File: config.mk
export PLATFORM = ihp-sg13g2
export DESIGN_NAME = dmem_arbiter
export DESIGN_NICKNAME = d
export VERILOG_FILES = /design/src/rtl/dmem_arbiter.sv
export SDC_FILE = /design/constraint.sdc
export NUM_CORES = 1
export LEC_CHECK = 0
export ABC_AREA = 1
export BUFFER_PORTS_ARGS = -buffer_cell sg13g2_buf_2
export CORE_MARGIN = 22
export CORE_UTILIZATION = 40
export DETAILED_ROUTE_END_ITERATION = 6
export HOLD_SLACK_MARGIN = 0.05
export PLACE_DENSITY = 0.9
export SYNTH_ARGS = -nofsm -noshare
export SYNTH_HDL_FRONTEND = slang
export SYNTH_SLANG_ARGS = --single-unit
File: constraint.sdc
create_clock -name clk -period 0.99 [get_ports clk]
set_input_delay 0 -clock clk [delete_from_list [all_inputs] [get_ports clk]]
set_output_delay 0 -clock clk [all_outputs]
set_load 0.03 [all_outputs]
File: src/rtl/dmem_arbiter.sv
// Data-memory port arbiter: the pipeline MEM stage has priority, and a
// loader/debug master is served through a valid/ready channel with starvation relief.
module dmem_arbiter #(
    parameter int STARVE_LIMIT = 4,
    parameter int CNT_W        = 3
) (
    input  logic        clk,
    input  logic        reset,
    input  logic        p0_req,
    input  logic        p0_wEn,
    input  logic [31:0] p0_addr,
    input  logic [1:0]  p0_size,
    input  logic        p0_sign,
    input  logic [31:0] p0_wdata,
    output logic        p0_stall,
    output logic [31:0] p0_rdata,
    input  logic        p1_valid,
    output logic        p1_ready,
    input  logic        p1_wEn,
    input  logic [31:0] p1_addr,
    input  logic [1:0]  p1_size,
    input  logic        p1_sign,
    input  logic [31:0] p1_wdata,
    output logic        p1_rsp_valid,
    output logic [31:0] p1_rsp_data,
    input  logic        p1_rsp_ready,
    output logic [31:0] mem_Addr,
    output logic [1:0]  mem_Size,
    output logic        mem_sign,
    output logic [31:0] mem_DataIn,
    output logic        mem_WEN,
    input  logic [31:0] mem_DataOut
);

    localparam logic [0:0] IDLE = 1'b0;
    localparam logic [0:0] RSP  = 1'b1;

    localparam logic [CNT_W-1:0] LIMIT = CNT_W'(STARVE_LIMIT);

    logic [0:0]       state;
    logic [CNT_W-1:0] starve_cnt;
    logic             slot_free;
    logic             at_limit;
    logic             grant1;

    assign slot_free = (state == IDLE) | p1_rsp_ready;
    assign at_limit  = (starve_cnt == LIMIT);
    assign grant1    = ~reset & p1_valid & slot_free & (~p0_req | at_limit);

    assign p1_ready  = grant1;
    assign p0_stall  = p0_req & (grant1 | reset);
    assign p0_rdata  = mem_DataOut;

    // Steer the single DMEM port to the granted requester; idle bus drives zeros.
    always_comb begin
        mem_Addr   = '0;
        mem_Size   = '0;
        mem_sign   = 1'b0;
        mem_DataIn = '0;
        mem_WEN    = 1'b0;
        if (grant1) begin
            mem_Addr   = p1_addr;
            mem_Size   = p1_size;
            mem_sign   = p1_sign;
            mem_DataIn = p1_wdata;
            mem_WEN    = p1_wEn;
        end else if (p0_req) begin
            mem_Addr   = p0_addr;
            mem_Size   = p0_size;
            mem_sign   = p0_sign;
            mem_DataIn = p0_wdata;
            mem_WEN    = p0_wEn & ~reset;
        end
    end

    // Port 1 response register: load on grant, clear on consume, else hold.
    always_ff @(posedge clk) begin
        if (reset) begin
            state        <= IDLE;
            p1_rsp_valid <= 1'b0;
            p1_rsp_data  <= '0;
        end else if (grant1) begin
            state        <= RSP;
            p1_rsp_valid <= 1'b1;
            p1_rsp_data  <= p1_wEn ? 32'd0 : mem_DataOut;
        end else if (p1_rsp_valid & p1_rsp_ready) begin
            state        <= IDLE;
            p1_rsp_valid <= 1'b0;
        end
    end

    // Count cycles port 1 loses to port 0; saturate at the limit to force a grant.
    always_ff @(posedge clk) begin
        if (reset) begin
            starve_cnt <= '0;
        end else if (grant1) begin
            starve_cnt <= '0;
        end else if (p1_valid & slot_free & p0_req) begin
            if (!at_limit)
                starve_cnt <= starve_cnt + 1'b1;
        end else if (!p1_valid) begin
            starve_cnt <= '0;
        end
    end

endmodule

==> results of run 1 <==
## state kept, by name, summed over array words and instances (netlist names)
register / count
state: 1
p1_rsp_data: 32
starve_cnt: 3
## where the power goes
part           switching, µW  internal (µW)  total [µW]
combinational            778            706        1480
sequential              18.9           2020        2040
clock                    362            345         708
## cell type report
class,count,area share
inverter,4,0.00504
clock inverter,4,0.00216
tie,36,0.0259
sequential,36,0.175
clock buffer,9,0.0130
timing repair buffer,423,0.494
multi-input combinational,328,0.285
## stage by stage
step                      total power [µW]  setup TNS [ns]   util  worst slack, ns
final                                 4230          -17.03  0.775           -0.247
after global routing                  4360          -26.30  0.775           -0.351
after CTS                             4150          -17.10  0.757           -0.252
after detailed placement              3250           -1.39  0.638          -0.0682
after global placement                3220        -0.00555  0.638         -0.00448
after floorplan                       2700               0      -           0.0268
## path summary, 6_finish.rpt
| check | from | endpoint | cells after the start |
|---|---|---|---|
| hold reg to reg | p1_rsp_data[22] | p1_rsp_data[22] | 2 |
| hold / removal | p1_wEn | p1_rsp_data[2] | 3 |
| setup / recovery | starve_cnt[0] | mem_Addr[7] | 11 |
| setup reg to reg | starve_cnt[0] | p1_rsp_data[4] | 11 |
## critical path: cells and delay by family (launching register included)
kind,cells,cell delay [ns]
buffers and inverters,5,0.47
AND/OR/NAND/NOR,5,0.31
flip-flops,1,0.19
AO/OA/AOI/OAI,1,0.05
## logic make-up after synthesis
| group | count (synthesis) | synth area share |
|---|---|---|
| buffers and inverters | 68 | 0.161 |
| other | 1 | 0.00137 |
| xor gates and xnor gates | 1 | 0.00274 |
| DFF | 36 | 0.333 |
| and+or+nand+nor | 221 | 0.319 |
| AOI/OAI and AO/OA | 106 | 0.184 |
## cell usage after synthesis (2+ instances only)
library cell  instances
buf_16                5
nand3_1               5
buf_1                45
nor2_1                2
buf_4                 6
inv_1                 3
buf_8                 6
o21ai_1             101
nand2b_1             32
a21oi_1               3
nor2b_1               3
dfrbpq_1             36
nand2_1             176
a21oi_2               2
buf_2                 2
nand2_2               2
## metal layers
layer   vias up  part of all wire  global-route usage
Metal5        -            0.0023                   0
Metal4        6             0.055             0.00143
Metal3      237              0.44               0.191
Metal2     2054              0.51               0.320
Metal1     2167                 -                   -
## timing repair
| item | in CTS | in global routing |
|---|---|---|
| gates resized for setup | 83 | 43 |
| endpoints found under the hold margin | 35 | 0 |
| gates cloned | 0 | 0 |
| hold buffers | 38 | 0 |
| setup buffers | 14 | 7 |
| endpoints found under the setup margin | 101 | 105 |
| pin swaps | 5 | 7 |
==> flow_summary.yaml, run 1 <==
outcome:
  outcome: "finished with violations"
  violations: "negative setup slack"
sta:
  fmax_ghz: 0.809
  hold_viol: 0
  slew_violations: 0
  worst_slew_pin_slew_ns: 0.162
  setup_ws_ns: -0.247
  holdWs_ns: 0.0836
  drv_fanout: 0
  skew_ns: 0.00586
  slew_headroom: 0.936
  fin_crit_ns: 1.24
  layout_worst_path_cycle_share: 1.25
  setup_viol: 102
  rsz0062_at_grt: "yes"
clock_tree:
  clock_latency_ns: 0.23
  numCtsBuffers: 9
  root_buffer: "buf_4"
  cts_tree: "built"
  clock_path_buffers: 2
  htreeDepth: 3
  clk_pin_slew_ns: 0.04
  cts.sinks: 36
synth:
  synth_cell_types: 20
  seq_area_frac_synth: 0.333
  syn_area_per_cell_um2: 12.2
  yosysTopAreaCell: "dfrbpq_1"
  ys.flop_type: "dfrbpq_1"
  syn_area_mm2: 0.00530
  synth_seq_cells: 36
  synth-warning-count: 1
  synthTopCellsByArea: "dfrbpq_1, nand2_1, o21ai_1"
  synthCells: 433
  synth_top_area_share: 0.333
die:
  die_h_um: 159
  tap_cells: 0
  core_mm2: 0.0130
  ios: 308
  num_rows: 30
  die-area_mm2: 0.0253
  start_util: 0.407
  dieWidth_um: 159
global_route:
  antenna_found_initial: 0
  first_global_vias: 4241
  grtUsageTotal: 0.124
  overflow: 0
  grt_max_degree: 9
  grt_pass1_wl_um: 34300
worst_hold_path:
  hold_path_class: "in -> reg"
placement:
  gp_congestion: 0.669
  placedCellCount: 777
  dp_hpwl_um: 18800
  place_area_mm2: 0.00830
  port_buffers: 307
run:
  drv_cap: 0
critical_path:
  r2r_setup_slack_ns: -0.10
  crit_chain: "nor2_2, nand2_2, nand2_2, nand3_1, buf_4, inv_16, buf_8, buf_8, nand2_1, o21ai_1, buf_2"
  cp-start-kind: "flop"
  critical_path.max_fanout: 8
  endpoint_kind: "primary output"
  critPathMaxStageDelay_ns: 0.19
  critPathSlowestCell: "dfrbpq_1"
  required_ns: 0.99
  arrival_ns: 1.24
  path_class: "reg -> out"
drt:
  drt-metal2-wl_um: 12400
  vias: 4464
  routed_wl_um: 24500
  dr_wl_metal4_um: 1360
  drt_iter0_drc: 352
  ant_nets: 0
  drc: 0
  post_drt_wl_per_cell_um: 29.2
  viasPerCell: 5.31
  firstDrtPassIters: 5
  dr_wl_metal3_um: 10700
power_and_ir_drop:
  power.density_mw_per_mm2: 419
  p_leak_uw: 0.309
  ir_drop_uv: 6290
final_layout:
  final_cells: 840
  design_area_mm2: 0.0101
  area.growth.synth_to_final_pct: 90.3
  drive_gt1_frac: 0.512
  final-seq-area_mm2: 0.00177
  mostFrequentLayoutCell: "buf_2"
  final_nets: 1011
  diodes: 0
  fillCellCount: 499
  final_cell_mix: "buf_2, nand2_1, o21ai_1"
  multi_input_area_mm2: 0.00287
Power figures use the tool's default switching activity.
==> run 2: changes to the inputs <==
Settings changed: CORE_UTILIZATION 40 to 41, CTS_BUF_LIST set to sg13g2_buf_8, GPL_ROUTABILITY_DRIVEN set to 0, PLACE_DENSITY 0.9 to 0.92.
==> flow_summary.yaml, run 2 (synthesis gave the netlist of run 1 again) <==
drt:
  drc: 0
  post_drt_wl_per_cell_um: 31.4
  firstDrtPassIters: 5
  drt_iter0_drc: 323
  ant_nets: 0
  viasPerCell: 5.53
  vias: 4655
  routed_wl_um: 26400
sta:
  rsz0062_at_grt: "yes"
  drv_fanout: 0
  setup_ws_ns: -0.226
  slew_violations: 0
  layout_worst_path_cycle_share: 1.23
  worst_slew_pin_slew_ns: 0.177
  tns_ns: -16.89
  hold_viol: 0
  fin_crit_ns: 1.22
  fmax_ghz: 0.822
  slew_headroom: 0.929
  setup_viol: 105
  skew_ns: 0.00211
run:
  drv_cap: 0
placement:
  pre_cts_ws_ns: -0.0621
  port_buffers: 307
  dp_hpwl_um: 18800
  placedCellCount: 781
  place_area_mm2: 0.00824
critical_path:
  critPathMaxStageDelay_ns: 0.18
  critPathSlowestCell: "dfrbpq_1"
  cp_common_cell: "nand2_2"
  path_delay_family: "buffers and inverters"
  endpoint_kind: "primary output"
  r2r_setup_slack_ns: -0.16
  arrival_ns: 1.22
  crit_chain: "nor2_2, nand2_2, nand2_2, nand3_1, buf_8, inv_16, buf_16, buf_16, nand2_2, o21ai_1, buf_2"
  required_ns: 0.99
  critPathBufInv: 5
  cp-start-kind: "flop"
  critical_path.max_fanout: 8
  path_class: "reg -> out"
final_layout:
  fillCellCount: 408
  diodes: 0
  drive_gt1_frac: 0.530
  final_cell_mix: "buf_2, nand2_1, o21ai_1"
  largest_register: "p1_rsp_data"
  final_nets: 1013
  area.growth.synth_to_final_pct: 97.7
  design_area_mm2: 0.0105
  largest_reg_flops: 32
  final_cells: 842
  top_regs: "p1_rsp_data x32, starve_cnt x3, state x1"
  mostFrequentLayoutCell: "buf_2"
power_and_ir_drop:
  swShare: 0.267
  intPower_uw: 3450
  power_frac_seq: 0.434
  clockPowerShare: 0.235
  ir_drop_uv: 11600
  p_leak_uw: 0.262
  power.net_switching_uw: 1260
  power.density_mw_per_mm2: 450
  pwr-share-comb: 0.331
outcome:
  violations: "negative setup slack"
  outcome: "finished with violations"
die:
  num_rows: 29
  tap_cells: 0
  die_h_um: 158
  die-area_mm2: 0.0249
  ios: 308
  start_util: 0.427
  core_mm2: 0.0124
  dieWidth_um: 158
clock_tree:
  clock_path_buffers: 2
  htreeDepth: 3
  clock_latency_ns: 0.17
  root_buffer: "buf_8"
  numCtsBuffers: 9
  cts.sinks: 36
  clk_pin_slew_ns: 0.03
  cts_tree: "built"
global_route:
  grtUsageTotal: 0.133
  overflow: 0
  first_global_vias: 4356
  grt_max_degree: 9
  grt_pass1_wl_um: 35400
  antenna_found_initial: 0
worst_hold_path:
  hold_path_class: "in -> reg"
run 2: cell types whose count changed in the layout (fill, tap and decap cells not counted), moves of 4 or more:
cell           change
buf_4             -12
nand2_1           -20
buf_1             +11
dlygate4sd3_1      -8
buf_16            +11
buf_2              -4
buf_8              +4
nand2_2           +20
run 2: cell type report:
cell class | instances | area (µm²) | area share
timing repair buffer | 425 | 5230 | 0.499
clock buffer | 9 | 212 | 0.0203
inverter | 4 | 50.8 | 0.00485
sequential | 36 | 1770 | 0.169
clock inverter | 4 | 21.8 | 0.00208
tie | 36 | 261 | 0.0250
multi-input combinational | 328 | 2930 | 0.280
run 2: timing repair:
item,CTS,global route
endpoints found under the setup margin,91,105
hold buffers,30,0
setup buffers,15,10
resized for setup,125,45
pin swaps,10,21
hold endpoints to repair,30,0
run 2: final timing paths:
kind | from | end | cells after the start
worst max-delay path | starve_cnt[0] | mem_Addr[8] | 11
worst min register to register | p1_rsp_data[5] | p1_rsp_data[5] | 2
worst min-delay path | mem_DataOut[2] | p1_rsp_data[2] | 3
worst max register to register | starve_cnt[0] | p1_rsp_data[25] | 9
run 2: layer usage:
metal,vias to the layer above,global-route usage,routed length [µm]
Metal4,4,0.00339,1740
Metal2,2188,0.349,13100
Metal5,-,0,14
Metal1,2174,-,-
Metal3,289,0.199,11500
run 2: power groups by stage:
stage	clock network [µW]	logic, µW	registers [µW]
after floorplan	0	607	2090
after global placement	0	1150	2060
after detailed placement	0	1180	2060
after CTS	1100	1440	2040
after global routing	1160	1630	2050
final	1110	1560	2050
run 2: worst min-delay path, stage by stage:
cell and delay (ns):
buf_2 0.07, nand2b_1 0.05, o21ai_1 0.08
run 2: metrics by stage:
stage / util / hold slack, ns / total power, µW
floorplan: - / 0.0527 / 2700
global placement: 0.663 / 0.145 / 3200
detailed placement: 0.663 / 0.151 / 3230
CTS: 0.810 / 0.0509 / 4580
global route: 0.843 / 0.0732 / 4850
finish: 0.843 / 0.0704 / 4710
==> run 3: changes to the inputs <==
Settings changed: ABC_CLOCK_PERIOD_IN_PS set to 990, BUFFER_PORTS_ARGS -buffer_cell sg13g2_buf_2 to unset, CORE_UTILIZATION 41 to 65, DONT_BUFFER_PORTS set to 1, PLACE_DENSITY 0.92 to 0.91.
==> flow_summary.yaml, run 3 <==
clock_tree:
  clock_path_buffers: 2
  root_buffer: "buf_8"
  cts.sinks: 36
  cts_hold_buf: 51
  numCtsBuffers: 9
  htreeDepth: 3
  post-cts-setup-buffers: 17
  cts-resized-gates: 116
placement:
  port_buffers: 0
  placedCellCount: 525
  pre_cts_ws_ns: -0.0936
  dp_hpwl_um: 16100
outcome:
  outcome: "aborted with a tool error"
  error_line: "[ERROR DPL-0038] Utilization greater than 100%, impossible to legalize"
  haltStage: "clock tree synthesis"
synth:
  ys_top_cells_by_count: "nand2_1, o21ai_1, buf_1, dfrbpq_1, nand2b_1"
  synth-warning-count: 1
  seq_area_frac_synth: 0.333
  yosysTopAreaCell: "dfrbpq_1"
  ys.flop_type: "dfrbpq_1"
  synthTopCellsByArea: "dfrbpq_1, nand2_1, o21ai_1"
  synth_top_area_share: 0.333
  syn_area_mm2: 0.00530
  syn_area_per_cell_um2: 12.2
  synth_cell_types: 20
  synth_most_common_cell: "nand2_1"
  synthCells: 433
  synth_seq_cells: 36
die:
  start_util: 0.679
  dieWidth_um: 134
  ios: 308
  die_h_um: 134
  num_rows: 23
run 3: cells by family after synthesis:
family	count (synthesis)	synth area share
XOR/XNOR	1	0.00274
AND/OR/NAND/NOR	221	0.319
other	1	0.00137
flip-flops	36	0.333
AO/OA/AOI/OAI	106	0.184
buffers and inverters	68	0.161
run 3: stage by stage:
stage / hold WS [ns] / cell area [µm²]
global placement: 0.000130 / 6250
detailed placement: 0.000130 / 6250
floorplan: 0.0527 / 5550
==> run 4: changes to the inputs <==
Settings changed: CORE_UTILIZATION 65 to 40, CTS_BUF_LIST sg13g2_buf_8 to unset, HOLD_SLACK_MARGIN 0.05 to unset, PLACE_DENSITY 0.91 to unset, PLACE_DENSITY_LB_ADDON set to 0.15.
==> flow_summary.yaml, run 4 (synthesis gave the netlist of run 1 again) <==
die:
  ios: 308
  dieWidth_um: 159
  die-area_mm2: 0.0253
  start_util: 0.407
  num_rows: 30
  core_mm2: 0.0130
  die_h_um: 159
  tap_cells: 0
sta:
  skew_ns: 0.00493
  fin_crit_ns: 1.30
  drv_fanout: 0
  setup_ws_ns: -0.308
  hold_viol: 0
  layout_worst_path_cycle_share: 1.31
  rsz0062_at_grt: "yes"
  setup_viol: 105
  worst_slew_pin_slew_ns: 0.385
  fmax_ghz: 0.770
  slew_headroom: 0.847
  slew_violations: 0
power_and_ir_drop:
  power.net_switching_uw: 997
  p_leak_uw: 0.351
  ir_drop_uv: 7560
  power_frac_seq: 0.505
  swShare: 0.242
  intPower_uw: 3120
  clockPowerShare: 0.175
  power.density_mw_per_mm2: 436
  pwr-share-comb: 0.320
final_layout:
  final_cells: 628
  final_nets: 799
  multi_input_area_mm2: 0.00299
  largest_reg_flops: 32
  drive_gt1_frac: 0.355
  fin_util: 0.726
  final-seq-area_mm2: 0.00177
  diodes: 0
  largest_register: "p1_rsp_data"
  fillCellCount: 541
  final_cell_mix: "o21ai_1, nand2_2, nand2_1"
  area.growth.synth_to_final_pct: 78.3
  mostFrequentLayoutCell: "o21ai_1"
  top_regs: "p1_rsp_data x32, starve_cnt x3, state x1"
critical_path:
  critPathSlowestCell: "dfrbpq_2"
  path_delay_family: "buffers and inverters"
  cp-start-kind: "flop"
  r2r_setup_slack_ns: -0.25
  rr_endpoint: "starve_cnt[0]"
  r2r_start: "starve_cnt[0]"
  cp-startpoint: "starve_cnt[0]"
  reg2reg_depth: 14
  arrival_ns: 1.30
  required_ns: 0.99
  crit_chain: "nor2_2, nand2_2, nand2_2, nand3_1, buf_8, inv_16, buf_16, buf_2, nand2_1, o21ai_1, buf_4"
  endpoint_kind: "primary output"
  critPathMaxStageDelay_ns: 0.19
  cp_common_cell: "nand2_2"
  critPathBufInv: 5
  critical_path.max_fanout: 8
  path_class: "reg -> out"
clock_tree:
  root_buffer: "buf_4"
  cts_tree: "built"
  cts.sinks: 36
  clk_pin_slew_ns: 0.04
  htreeDepth: 3
  clock_latency_ns: 0.23
  numCtsBuffers: 9
  clock_path_buffers: 2
placement:
  placedCellCount: 523
  dp_hpwl_um: 14800
  pre_cts_ws_ns: -0.0566
  port_buffers: 0
drt:
  post_drt_wl_per_cell_um: 32.2
  viasPerCell: 5.45
  vias: 3425
  drc: 0
  routed_wl_um: 20200
  firstDrtPassIters: 4
  ant_nets: 0
  drt_iter0_drc: 170
worst_hold_path:
  min_from: "mem_DataOut[30]"
  worstHoldPathCells: 0
  min_to: "p0_rdata[30]"
  hold_path_class: "in -> out"
run:
  drv_cap: 0
global_route:
  antenna_found_initial: 0
  grtUsageTotal: 0.106
  grt_max_degree: 73
  overflow: 0
  first_global_vias: 3451
  grt_pass1_wl_um: 28900
outcome:
  violations: "negative setup slack"
  outcome: "finished with violations"
## run 4: power groups by stage
stage	combinational, µW	clock [µW]	sequential [µW]
floorplan	607	0	2090
global placement	861	0	2100
detailed placement	870	0	2100
CTS	1230	704	2080
global route	1380	794	2080
finish	1320	720	2080
## run 4: per-layer routing
layer,GRT usage,vias up,wire (µm)
Metal5,0,-,0
Metal2,0.272,1594,10800
Metal3,0.162,91,8920
Metal4,0.00161,0,456
Metal1,-,1740,-
## run 4: metrics by stage
stage | power (µW) | cell area (µm²) | TNS [ns] | hold slack (ns)
after global placement | 2960 | 6550 | -0.340 | 0.000130
after CTS | 4020 | 9050 | -18.24 | 0.000128
after floorplan | 2700 | 5550 | 0 | 0.0527
final | 4110 | 9440 | -23.04 | 0.0000239
after global routing | 4260 | 9440 | -31.00 | 0.000291
after detailed placement | 2970 | 6550 | -1.22 | 0.000130
## run 4: worst max-delay path by stage
stage | slack, ns | cells past startpoint | endpoint
floorplan | 0.03 | 9 | mem_Addr[0]
global placement | -0.03 | 9 | mem_DataIn[15]
detailed placement | -0.06 | 8 | p1_rsp_data[13]
CTS | -0.25 | 9 | mem_DataIn[15]
global route | -0.40 | 11 | mem_Addr[24]
finish | -0.31 | 11 | mem_Addr[29]
## run 4: final cells by class
type                            count  area share
Inverter                            4     0.00538
Tie cell                           36      0.0277
Multi-Input combinational cell    328       0.317
Clock inverter                      4     0.00231
Sequential cell                    36       0.187
Clock buffer                        9      0.0138
Timing Repair Buffer              211       0.446
## run 4: worst reg2reg max path, stage by stage, from the launching register on
cell,delay (ns)
dfrbpq_2,0.19
nor2_2,0.08
nand2_2,0.07
buf_1,0.09
buf_8,0.07
buf_1,0.06
buf_1,0.06
buf_1,0.06
buf_1,0.06
buf_1,0.06
buf_1,0.06
nand3_1,0.06
nand2_2,0.07
nand2_1,0.04
nor2b_1,0.09
## run 4: repair_timing
| item | in CTS | in global routing |
|---|---|---|
| gates resized for setup | 147 | 41 |
| hold buffers | 69 | 0 |
| setup buffers | 23 | 7 |
| setup endpoints to repair | 101 | 105 |
| cloned | 0 | 0 |
| pin swaps | 9 | 7 |
| hold endpoints to repair | 36 | 0 |
